### src/rtl/bcd_digit_streamer.sv
// Captures a packed BCD word on load and streams its digits MSD first over
// valid/ready, flagging leading zeros so the renderer can blank them in place.
module bcd_digit_streamer #(
    parameter int NUM_BCD    = 3,
    parameter bit LEAD_BLANK = 1'b1,
    localparam int IDX_W     = (NUM_BCD > 1) ? $clog2(NUM_BCD) : 1
) (
    input  logic                   clk,
    input  logic                   rst_n,
    input  logic [4*NUM_BCD-1:0]   bcd_in,
    input  logic                   load,
    output logic                   busy,
    output logic                   digit_valid,
    input  logic                   digit_ready,
    output logic [3:0]             digit,
    output logic [IDX_W-1:0]       digit_idx,
    output logic                   digit_blank,
    output logic                   digit_last,
    output logic                   done
);

    // state  | meaning
    // IDLE   | waiting for load; done pulses here for one cycle after a stream
    // STREAM | presenting shadow digit idx, stepping down on each handshake
    typedef enum logic {IDLE, STREAM} state_t;

    state_t                 state, state_nxt;
    logic [4*NUM_BCD-1:0]   shadow, shadow_nxt;
    logic [IDX_W-1:0]       idx, idx_nxt;
    logic                   done_q, done_nxt;
    logic                   active, hs, cur_last, higher_zero;
    logic [3:0]             cur_digit;

    assign active    = (state == STREAM);
    assign cur_digit = shadow[4*idx +: 4];
    assign cur_last  = (idx == '0);
    assign hs        = active & digit_ready;

    // Codes 10..15 are non-zero here, so they stop the leading-zero run.
    always_comb begin
        higher_zero = 1'b1;
        for (int j = 0; j < NUM_BCD; j++) begin
            if ((IDX_W'(j) > idx) && (shadow[4*j +: 4] != 4'd0))
                higher_zero = 1'b0;
        end
    end

    always_comb begin
        state_nxt  = state;
        shadow_nxt = shadow;
        idx_nxt    = idx;
        done_nxt   = 1'b0;
        case (state)
            IDLE: begin
                if (load) begin
                    shadow_nxt = bcd_in;
                    idx_nxt    = IDX_W'(NUM_BCD - 1);
                    state_nxt  = STREAM;
                end
            end
            STREAM: begin
                if (hs) begin
                    if (cur_last) begin
                        state_nxt = IDLE;
                        done_nxt  = 1'b1;
                        idx_nxt   = '0;
                    end else begin
                        idx_nxt = idx - IDX_W'(1);
                    end
                end
            end
            default: state_nxt = IDLE;
        endcase
    end

    always_ff @(posedge clk or negedge rst_n) begin
        if (!rst_n) begin
            state  <= IDLE;
            shadow <= '0;
            idx    <= '0;
            done_q <= 1'b0;
        end else begin
            state  <= state_nxt;
            shadow <= shadow_nxt;
            idx    <= idx_nxt;
            done_q <= done_nxt;
        end
    end

    // Digit outputs are gated so everything reads 0 outside a stream.
    assign busy        = active;
    assign digit_valid = active;
    assign digit       = active ? cur_digit : 4'd0;
    assign digit_idx   = active ? idx : '0;
    assign digit_last  = active & cur_last;
    assign digit_blank = LEAD_BLANK && active && !cur_last
                         && (cur_digit == 4'd0) && higher_zero;
    assign done        = done_q;

endmodule

### config.mk
export PLATFORM = asap7
export DESIGN_NAME = bcd_digit_streamer
export DESIGN_NICKNAME = d
export VERILOG_FILES = /design/src/rtl/bcd_digit_streamer.sv
export SDC_FILE = /design/constraint.sdc
export NUM_CORES = 1
export LEC_CHECK = 0
export ABC_CLOCK_PERIOD_IN_PS = 271
export BUFFER_PORTS_ARGS = -buffer_cell BUFx2_ASAP7_75t_R
export CAP_MARGIN = 20
export CORE_MARGIN = 1
export CORE_UTILIZATION = 35
export CORNER = TC
export CTS_CLUSTER_SIZE = 8
export DETAILED_ROUTE_END_ITERATION = 10
export GPL_ROUTABILITY_DRIVEN = 0
export PLACE_DENSITY_LB_ADDON = 0.05
export SKIP_LAST_GASP = 1
export SLEW_MARGIN = 25
export SYNTH_ARGS = -nofsm -noshare
export SYNTH_HDL_FRONTEND = slang
export SYNTH_SLANG_ARGS = --single-unit
### constraint.sdc
# times in ps, capacitances in fF
create_clock -name clk -period 271 [get_ports clk]
set_clock_uncertainty 15 [all_clocks]
set_input_delay 54.2 -clock clk [delete_from_list [all_inputs] [get_ports clk]]
set_output_delay 54.2 -clock clk [all_outputs]
set_load 2 [all_outputs]
== Word level (Yosys, flattened, before mapping) ==
Index checks and enable logic that the tools add are counted.
Word-level totals
  ROM bits: 0
  logic and storage cells: 40
  memories kept: 0
  bits in latches: 0
  output and inout port bits: 11
  RAM bits: 0
  input bits: 16
  register bits after elaboration: 16
Operators by class
  $add $sub $neg: 1
  div/mod/pow operators: 0
  multipliers: 0
  shift-type cells: 1
  bitwise gates (word level): 3
  equal/unequal tests: 2
  reduce and logical (&&, ||, !) cells: 12
  order comparisons: 2
  muxes and demuxes: 15
Operators by type and width (number)
  12-bit by 5-bit variable part select with 4-bit output: 1
  1-bit two-way mux: 8
  2-bit two-way mux: 4
  4-bit nonzero test: 2
  1-bit logical AND: 5
  4-bit zero test: 1
  4-bit two-way mux: 1
  2-bit one-hot mux with 2 select lines: 1
  2-bit AND reduction: 2
  1-bit bitwise AND: 2
  1-bit by 2-bit greater-than comparator with 1-bit output, first input constant: 1
  2-bit greater-than comparator, first input constant: 1
  2-bit zero test: 1
  2-bit by 1-bit inequality test with 1-bit output, second input constant: 1
  2-bit inequality test, second input constant: 1
  1-bit one-hot mux with 2 select lines: 1
  2-bit by 1-bit subtractor with 2-bit output, second input constant: 1
  1-bit zero test: 1
  1-bit inverter: 1

== Longest topological paths before layout ==
Gate-level depths: netlist of run 1.
  depth after elaboration: 5
  gate-level depth with buffers: 5
  mapped depth without buffers: 4

== Worst setup path before layout of run 1 ==
OpenSTA, ideal clock, no wires.
  path kind: register to output
  from: register idx[1]
  to: output port digit_blank
  slack: 11.9 ps
  data arrival time: 189.9 ps
  stages on the path, launching flop included: 6
  cells stage by stage: DFFASRHQNx1 BUFx6f BUFx12f OA211x2 AOI21x1 AND4x2
Between the ends
  longest elaborated chain between the ends: 5
  elaborated cells between the ends (all ways): 13
RTL lines
  from (decl): line 29  | logic [IDX_W-1:0] idx, idx_nxt;
  from (signal assigned): line 85  | idx <= idx_nxt;
  parallel branches: the longest is 4 deep, another holds 12-bit by 5-bit variable part select with 4-bit output
  1-bit logical AND *: line 97  | && (cur_digit == 4'd0) && higher_zero;
  to (decl): line 17  | output logic digit_blank,
Every way passes the cells marked *.

== Final worst setup path of run 1 ==
Ends and elaborated chain as after synthesis.

==> run metrics, run 1 <==
Final Cell Area=18.4 µm²; Startpoint Class=flop; Data required, critical path=202 ps; Slew Limit Fails=0; Pwr Density=25,800 mW/mm²; CTS Buffer Depth=2; Yosys reg bits=16; Leak Pwr=12.9 nW; vias in the first global route=966; synth warn=1; PortBufs=26; Placeable Area=36.2 µm²; Synth Cell Area=13.2 µm²; total CTS buffers=3; sequential area share after synthesis=46.1%; # nets final=165; crit path max fanout=7; Post-DP Area=16.9 µm²; most frequent cells in the layout=BUFx2, BUFx3, DFFASRHQNx1, TIEHIx1, INVx1; Finished Layout Cells=191; setup TNS=-207 ps; Via-to-Cell Ratio=5.13; max incr delay on CP=63 ps; Worst path most repeated cell=BUFx3; Max-Cap Viols=0; first-pass GRT wire length=448 µm; CTS tree=built; DRT iter0 DRCs=33; CP Class=reg2out; maximum vdd drop=5640 µV; root buffer cell=BUFx2; leading cell type in the layout, fill and taps excluded=BUFx2; Yosys cell types=23; total placed cells including tap cells=180; RSZ-0062 raised after global routing=yes; final setup margin=-50.7 ps; Clock transition at path regs=27 ps; die area=66.1 µm²; CP Capture Type=output port; clock sinks=16; wire per inst=1.43 µm; Cells after Synth=93; Fillers=205; worst endpoint data arrival time=252 ps; syn avg cell area=0.141 µm²; CP Cell Sequence=BUFx3 -> NAND2x1 -> OA211x2 -> AOI21x1 -> AND4x2 -> BUFx3; Ant. Diodes=0; Antenna Nets Post-Route=0; Final min period=322 ps; initial core utilization=36.3%; period utilization=119%; DR DRC count=0; Worst path slowest cell=DFFASRHQNx1; Slew @ Worst Pin=79.2 ps; Max transition margin=75.2%; CTS H-tree lvls=1; Die W=8.13 µm; Die H=8.13 µm; final WL=274 µm; Std-Cell Rows=22; Final HPWL DP=201 µm; drt pass-1 iters=2; FMAX=3110 MHz; share of layout cells above drive strength 1=43.5%; final hold vios=0; run status=complete, but fails checks; largest net degree at the start of global routing=19; Min-Delay Path Class=in2async; synth-to-layout area growth=39.7%; Remaining Overflow, GRT=0; # setup viols final=5; final core utilization=50.7%; Worst-Skew Late Latency=43 ps; failing checks=negative setup slack; total track usage=5.48%; total number of vias=979; I/O pins=27
synth_stat cells (all sizes together):
cell / n / area, µm²
AND2: 2 / 0.175
AND3: 10 / 0.875
AND4: 2 / 0.219
AO21: 8 / 0.700
AO22: 1 / 0.131
AOI21: 6 / 0.700
BUF: 7 / 0.831
DFFASRHQN: 16 / 6.07
INV: 13 / 0.598
NAND2: 10 / 0.933
NOR2: 6 / 0.642
NOR3: 1 / 0.160
OA21: 6 / 0.612
OA211: 4 / 0.467
TIEHI: 1 / 0.0437
power breakdown:
group,internal [mW],total (mW),switching [mW]
Combinational,0.164,0.305,0.141
Clock,0.0115,0.0325,0.0210
Sequential,0.115,0.137,0.0221
Total,0.290,0.474,0.184
cell families (layout without fill, tap and decap cells):
family | after synthesis | after routing | share of synthesized area [%]
AND/OR/NAND/NOR | 31 | 31 | 22.8
buffers and inverters | 20 | 59 | 10.9
flip-flops | 16 | 16 | 46.1
other | 1 | 16 | 0.333
AO/OA/AOI/OAI | 25 | 25 | 19.8
routing by layer:
metal / vias up / routed length [µm] / track usage [%]
M1: 395 / - / -
M2: 524 / 112 / 11.9
M3: 46 / 120 / 9.59
M4: 14 / 27 / 2.81
M5: 0 / 14 / 2.82
M6: 0 / 0 / 0
M7: - / 0 / 0
stage by stage:
stage | hold slack, ps | power, mW | setup slack (ps)
after floorplan | 18.0 | 0.337 | 11.9
after global placement | 50.7 | 0.401 | -2.10
after detailed placement | 51.2 | 0.402 | -5.80
after CTS | 13.6 | 0.484 | -52.2
after global routing | 10.8 | 0.493 | -59.9
final | 12.9 | 0.474 | -50.7
worst max-delay path, delay by kind of cell (launching register included):
family / cells / cell delay (ps)
flops: 1 / 63
buf+inv: 2 / 47
simple gates: 2 / 44
compound gates: 2 / 53
timing repair:
action | CTS | global route
setup endpoints to repair | 9 | 13
setup buffers | 8 | 1
gates resized for setup | 15 | 0
gates cloned | 0 | 0
endpoints found under the hold margin | 16 | 0
pin swaps | 3 | 1
hold buffers | 1 | 0
state kept, by name, summed over array words and instances (netlist names):
register	count
busy	1
done	1
idx	2
shadow	12
path summary, 6_finish.rpt:
path	from	endpoint	slack (ps)	cells past startpoint
hold / removal	rst_n	shadow[5]	13	2
max in group asynchronous	rst_n	shadow[3]	205	2
min in group clk	bcd_in[1]	shadow[1]	14	2
hold reg to reg	shadow[7]	shadow[7]	57	2
setup / recovery	idx[1]	digit_blank	-51	6
setup reg to reg	busy	shadow[0]	18	5
cell type report:
class	count	area (µm²)	share of cell area [%]
sequential	16	6.07	33.0
multi-input combinational	56	5.73	31.2
timing repair buffer	43	3.75	20.4
tap	44	1.28	6.98
tie	16	0.700	3.81
inverter	13	0.627	3.41
clock buffer	3	0.219	1.19
(Power assumes the default switching activity.)
==> run 2: changes to the inputs <==
--- a/config.mk
+++ b/config.mk
@@ -8,4 +8,5 @@
 export ABC_CLOCK_PERIOD_IN_PS = 271
-export BUFFER_PORTS_ARGS = -buffer_cell BUFx2_ASAP7_75t_R
 export CAP_MARGIN = 20
+export CELL_PAD_IN_SITES_DETAIL_PLACEMENT = 0
+export CELL_PAD_IN_SITES_GLOBAL_PLACEMENT = 1
 export CORE_MARGIN = 1
@@ -15,2 +16,3 @@
 export DETAILED_ROUTE_END_ITERATION = 10
+export DONT_BUFFER_PORTS = 1
 export GPL_ROUTABILITY_DRIVEN = 0
==> constraint.sdc (replaced) <==
# times in ps, capacitances in fF
create_clock -name clk -period 271 [get_ports clk]
set_clock_uncertainty 15 [all_clocks]
set_input_delay 27.1 -clock clk [delete_from_list [all_inputs] [get_ports clk]]
set_output_delay 27.1 -clock clk [all_outputs]
set_load 2 [all_outputs]
==> run metrics, run 2 (same netlist as run 1, synthesis figures left out) <==
maximum vdd drop=4710 µV; final setup margin=-12.1 ps; initial core utilization=36.3%; Remaining Overflow, GRT=0; final WL=271 µm; drt pass-1 iters=2; Sw Pwr=0.172 mW; GR Util M2=11.9%; slack of the worst reg-to-reg path=40 ps; Data required, critical path=229 ps; failing checks=negative setup slack; setup TNS=-12.1 ps; total track usage=5.46%; DRT M2 WL=119 µm; total number of vias=977; share of layout cells above drive strength 1=42.5%; largest register by flop count=shadow; biggest registers after layout=shadow x12, idx x2; DR DRC count=0; CP Capture Type=output port; I/O pins=27; Slew @ Worst Pin=81.3 ps; GRT busiest layer=M2; leading cell type in the layout, fill and taps excluded=BUFx2; PortBufs=0; Max-Cap Viols=0; M4 GRT Util=2.18%; root buffer cell=BUFx2; worst endpoint data arrival time=241 ps; run status=complete, but fails checks; Antenna Nets Post-Route=0; Worst Reg-to-Reg Cells=4; max incr delay on CP=63 ps; wire per inst=1.43 µm; CP Class=reg2out; CTS tree=built; Final HPWL DP=189 µm; Design Power=0.426 mW; final hold vios=0; Min-Delay Path Class=in2async; die area=66.1 µm²; Ant. Diodes=0; crit path max fanout=11; most frequent cells in the layout=BUFx2, DFFASRHQNx1, TIEHIx1; Via-to-Cell Ratio=5.14; Gate power share=57.1%; Net Sw Frac=40.3%; WP buf/inv=1; CTS H-tree lvls=1; Seq pwr share=31.9%; vias in the first global route=976; FMAX=3530 MHz; Final min period=283 ps; CTS Buffer Depth=2; CP Cell Sequence=BUFx6f -> NAND2x1 -> OA211x2 -> AOI21x1 -> AND4x2; Clock transition at path regs=30 ps; Top delay family on crit path=flip-flops; synth-to-layout area growth=35.9%; Placeable Area=36.2 µm²; number of flip-flops in the largest register=12; # setup viols final=1; Die W=8.13 µm; clock sinks=16; largest net degree at the start of global routing=19; Leak Pwr=12.0 nW; internal power=0.254 mW; routed wl M3=124 µm; r2r startpoint=busy; # nets final=163; reg2reg end=shadow[9]; clock share of power=11.0%; Die H=8.13 µm; Max transition margin=74.6%; Std-Cell Rows=22; Slew Limit Fails=0; total CTS buffers=3; first-pass GRT wire length=452 µm; RSZ-0062 raised after global routing=yes; DR WL M4=16 µm; Worst-Skew Late Latency=44 ps; M3 GRT Util=10.4%; Startpoint Class=flop; Worst path slowest cell=DFFASRHQNx1; final core utilization=49.3%; Place WS=29.7 ps; Pwr Density=23,800 mW/mm²; DRT iter0 DRCs=9; period utilization=104%
run 2: area by class of cell:
type                    instances  area [µm²]
fillers                       213        18.4
flip-flops and latches         16        6.07
multi-input cells              56        5.61
repair buffers                 41        3.22
well taps                      44        1.28
tie cells                      16       0.700
inverters                      13       0.598
clock buffers                   4       0.394
run 2: worst max path at each step:
stage | start | to | slack [ps] | cells after the start
5_1_grt | idx[1] | digit_blank | -21 | 5
2_1_floorplan | idx[1] | digit_blank | 39 | 5
6_report | idx[1] | digit_blank | -12 | 5
4_1_cts | idx[1] | digit_blank | -15 | 5
3_3_place_gp | idx[0] | digit_blank | 29 | 3
3_5_place_dp | idx[0] | digit_blank | 30 | 3
run 2: tightest hold or removal path, cell delays in order:
cell and delay [ps]:
BUFx2 14, BUFx2 16, BUFx2 39
run 2: power groups by stage:
stage               clock, mW  combinational [mW]  sequential (mW)
global route           0.0502               0.255            0.139
floorplan                   0               0.201            0.136
global placement            0               0.206            0.140
CTS                    0.0475               0.238            0.137
detailed placement          0               0.206            0.140
finish                 0.0470               0.243            0.136
run 2: repair_timing:
action                     in CTS  in global routing
setup endpoints to repair       5                  3
setup buffers                   2                  2
hold buffers                   29                  4
gates resized for setup         2                  0
hold endpoints to repair       32                  4
pin swaps                       6                  0
run 2: per-layer routing:
layer	vias up	part of all wire (%)
M3	45	46
M7	-	0
M6	0	0
M5	0	4.1
M2	524	44
M4	16	5.9
M1	392	-
run 2: stage by stage:
step	instance area, µm²	hold WS, ps	instances
after global routing	17.9	0.000916	190
after global placement	14.7	-8.79	149
after floorplan	13.8	-9.06	108
after CTS	17.4	0.135	184
after detailed placement	14.7	-8.75	149
final	17.9	0.0127	190
==> run 3: changes to the inputs <==
SETUP_SLACK_MARGIN = 50.0   (was unset)
==> run metrics, run 3 (same netlist as run 1, synthesis figures left out) <==
period utilization=105%; PortBufs=0; initial core utilization=36.3%; Fillers=207; Sequential Area=6.07 µm²; root buffer cell=BUFx2; final WL=289 µm; Std-Cell Rows=22; Via-to-Cell Ratio=5.27; CP Cell Sequence=BUFx6f -> NAND2x1 -> OA211x2 -> AOI21x1 -> AND4x2; FMAX=3520 MHz; Slew Limit Fails=0; clock sinks=16; CTS H-tree lvls=1; total placed cells including tap cells=151; Place WS=25.1 ps; WHS=2.35 ps; Startpoint Class=flop; CP Class=reg2out; Ant. Diodes=0; Hold Crit Depth=3; Final Cell Area=18.5 µm²; Die W=8.13 µm; total CTS buffers=3; Antenna Nets Post-Route=0; Min-Delay Path Class=in2reg; wire per inst=1.51 µm; failing checks=negative setup slack; max incr delay on CP=62 ps; Worst path slowest cell=DFFASRHQNx1; largest register by flop count=shadow; final hold vios=0; I/O pins=27; run status=complete, but fails checks; drt pass-1 iters=3; HP Start=bcd_in[9]; total number of vias=1,012; Worst-Skew Late Latency=43 ps; DRT M2 WL=111 µm; Data required, critical path=229 ps; CTS Buffer Depth=2; Worst Reg-to-Reg Cells=5; Slew @ Worst Pin=73.0 ps; CP Capture Type=output port; CTS tree=built; biggest registers after layout=shadow x12, idx x2; final setup margin=-13.1 ps; Finished Layout Cells=192; maximum vdd drop=5230 µV; DR DRC count=0; RSZ-0062 raised after global routing=yes; Leak Pwr=12.9 nW; synth-to-layout area growth=40.7%; Hold Path Sink=shadow[9]; crit path max fanout=13; r2r startpoint=busy; most frequent cells in the layout=BUFx2, DFFASRHQNx1, TIEHIx1; Placeable Area=36.2 µm²; # nets final=166; Final min period=284 ps; Die H=8.13 µm; slack of the worst reg-to-reg path=54 ps; number of flip-flops in the largest register=12; reg2reg end=done; Post-DP Area=14.8 µm²; first-pass GRT wire length=460 µm; DRT iter0 DRCs=10; multi-input logic area=5.88 µm²; Final HPWL DP=201 µm; routed wl M3=144 µm; worst endpoint data arrival time=242 ps; Max transition margin=77.2%; total track usage=5.61%; DR WL M4=20 µm; largest net degree at the start of global routing=19; leading cell type in the layout, fill and taps excluded=BUFx2; Remaining Overflow, GRT=0; vias in the first global route=1,052; die area=66.1 µm²; share of layout cells above drive strength 1=43.9%; Pwr Density=23,800 mW/mm²; # setup viols final=1; Max-Cap Viols=0; Clock transition at path regs=29 ps
-- run 3: cell types whose count changed in the layout (fill, tap and decap cells not counted), sizes merged --
cell   before  now
BUF        45   46
NAND2      10   11
-- run 3: per-stage QoR --
stage | util, % | setup TNS (ps) | power, mW
floorplan | - | 0 | 0.337
global placement | 40.9 | 0 | 0.352
detailed placement | 40.9 | 0 | 0.353
CTS | 49.1 | -14.3 | 0.418
global route | 51.0 | -19.7 | 0.456
finish | 51.0 | -13.1 | 0.439
-- run 3: cell type report --
cell class	instances	area share, %
Tap cell	44	6.93
Sequential cell	16	32.8
Clock buffer	3	1.18
Timing Repair Buffer	43	20.1
Multi-Input combinational cell	57	31.8
Inverter	13	3.47
Tie cell	16	3.78
-- run 3: how the worst max path moves through the flow --
stage                 from           to  cells past startpoint
floorplan           idx[1]  digit_blank                      5
global placement    idx[0]  digit_blank                      3
detailed placement  idx[0]  digit_blank                      3
CTS                 idx[1]  digit_blank                      5
global route        idx[1]  digit_blank                      5
finish              idx[1]  digit_blank                      5
-- run 3: worst max-delay path: cells and delay by family (launching register included) --
family                 cells  cell delay, ps
buffers and inverters      1              26
DFF                        1              62
and+or+nand+nor            2              51
AOI/OAI and AO/OA          2              56
-- run 3: routing by layer --
layer / vias to the layer above / global-route usage, % / part of all wire [%]
M1: 398 / - / -
M2: 551 / 11.5 / 38
M3: 47 / 11.3 / 50
M4: 16 / 2.12 / 6.9
M5: 0 / 2.56 / 4.2
M6: 0 / 0 / 0
M7: - / 0 / 0
-- run 3: repair_timing --
item / in CTS / in global routing
pin swaps: 0 / 2
gates cloned: 0 / 1
setup endpoints to repair: 23 / 18
setup buffers: 5 / 3
hold endpoints to repair: 32 / 0
hold buffers: 29 / 0
resized for setup: 3 / 9
-- run 3: report_power, final --
group / leakage (nW) / total, mW / internal (mW) / switching [mW]
combinational: 9.86 / 0.272 / 0.134 / 0.138
sequential: 2.80 / 0.134 / 0.114 / 0.0194
clock: 0.205 / 0.0335 / 0.0116 / 0.0219
total: 12.9 / 0.439 / 0.260 / 0.179
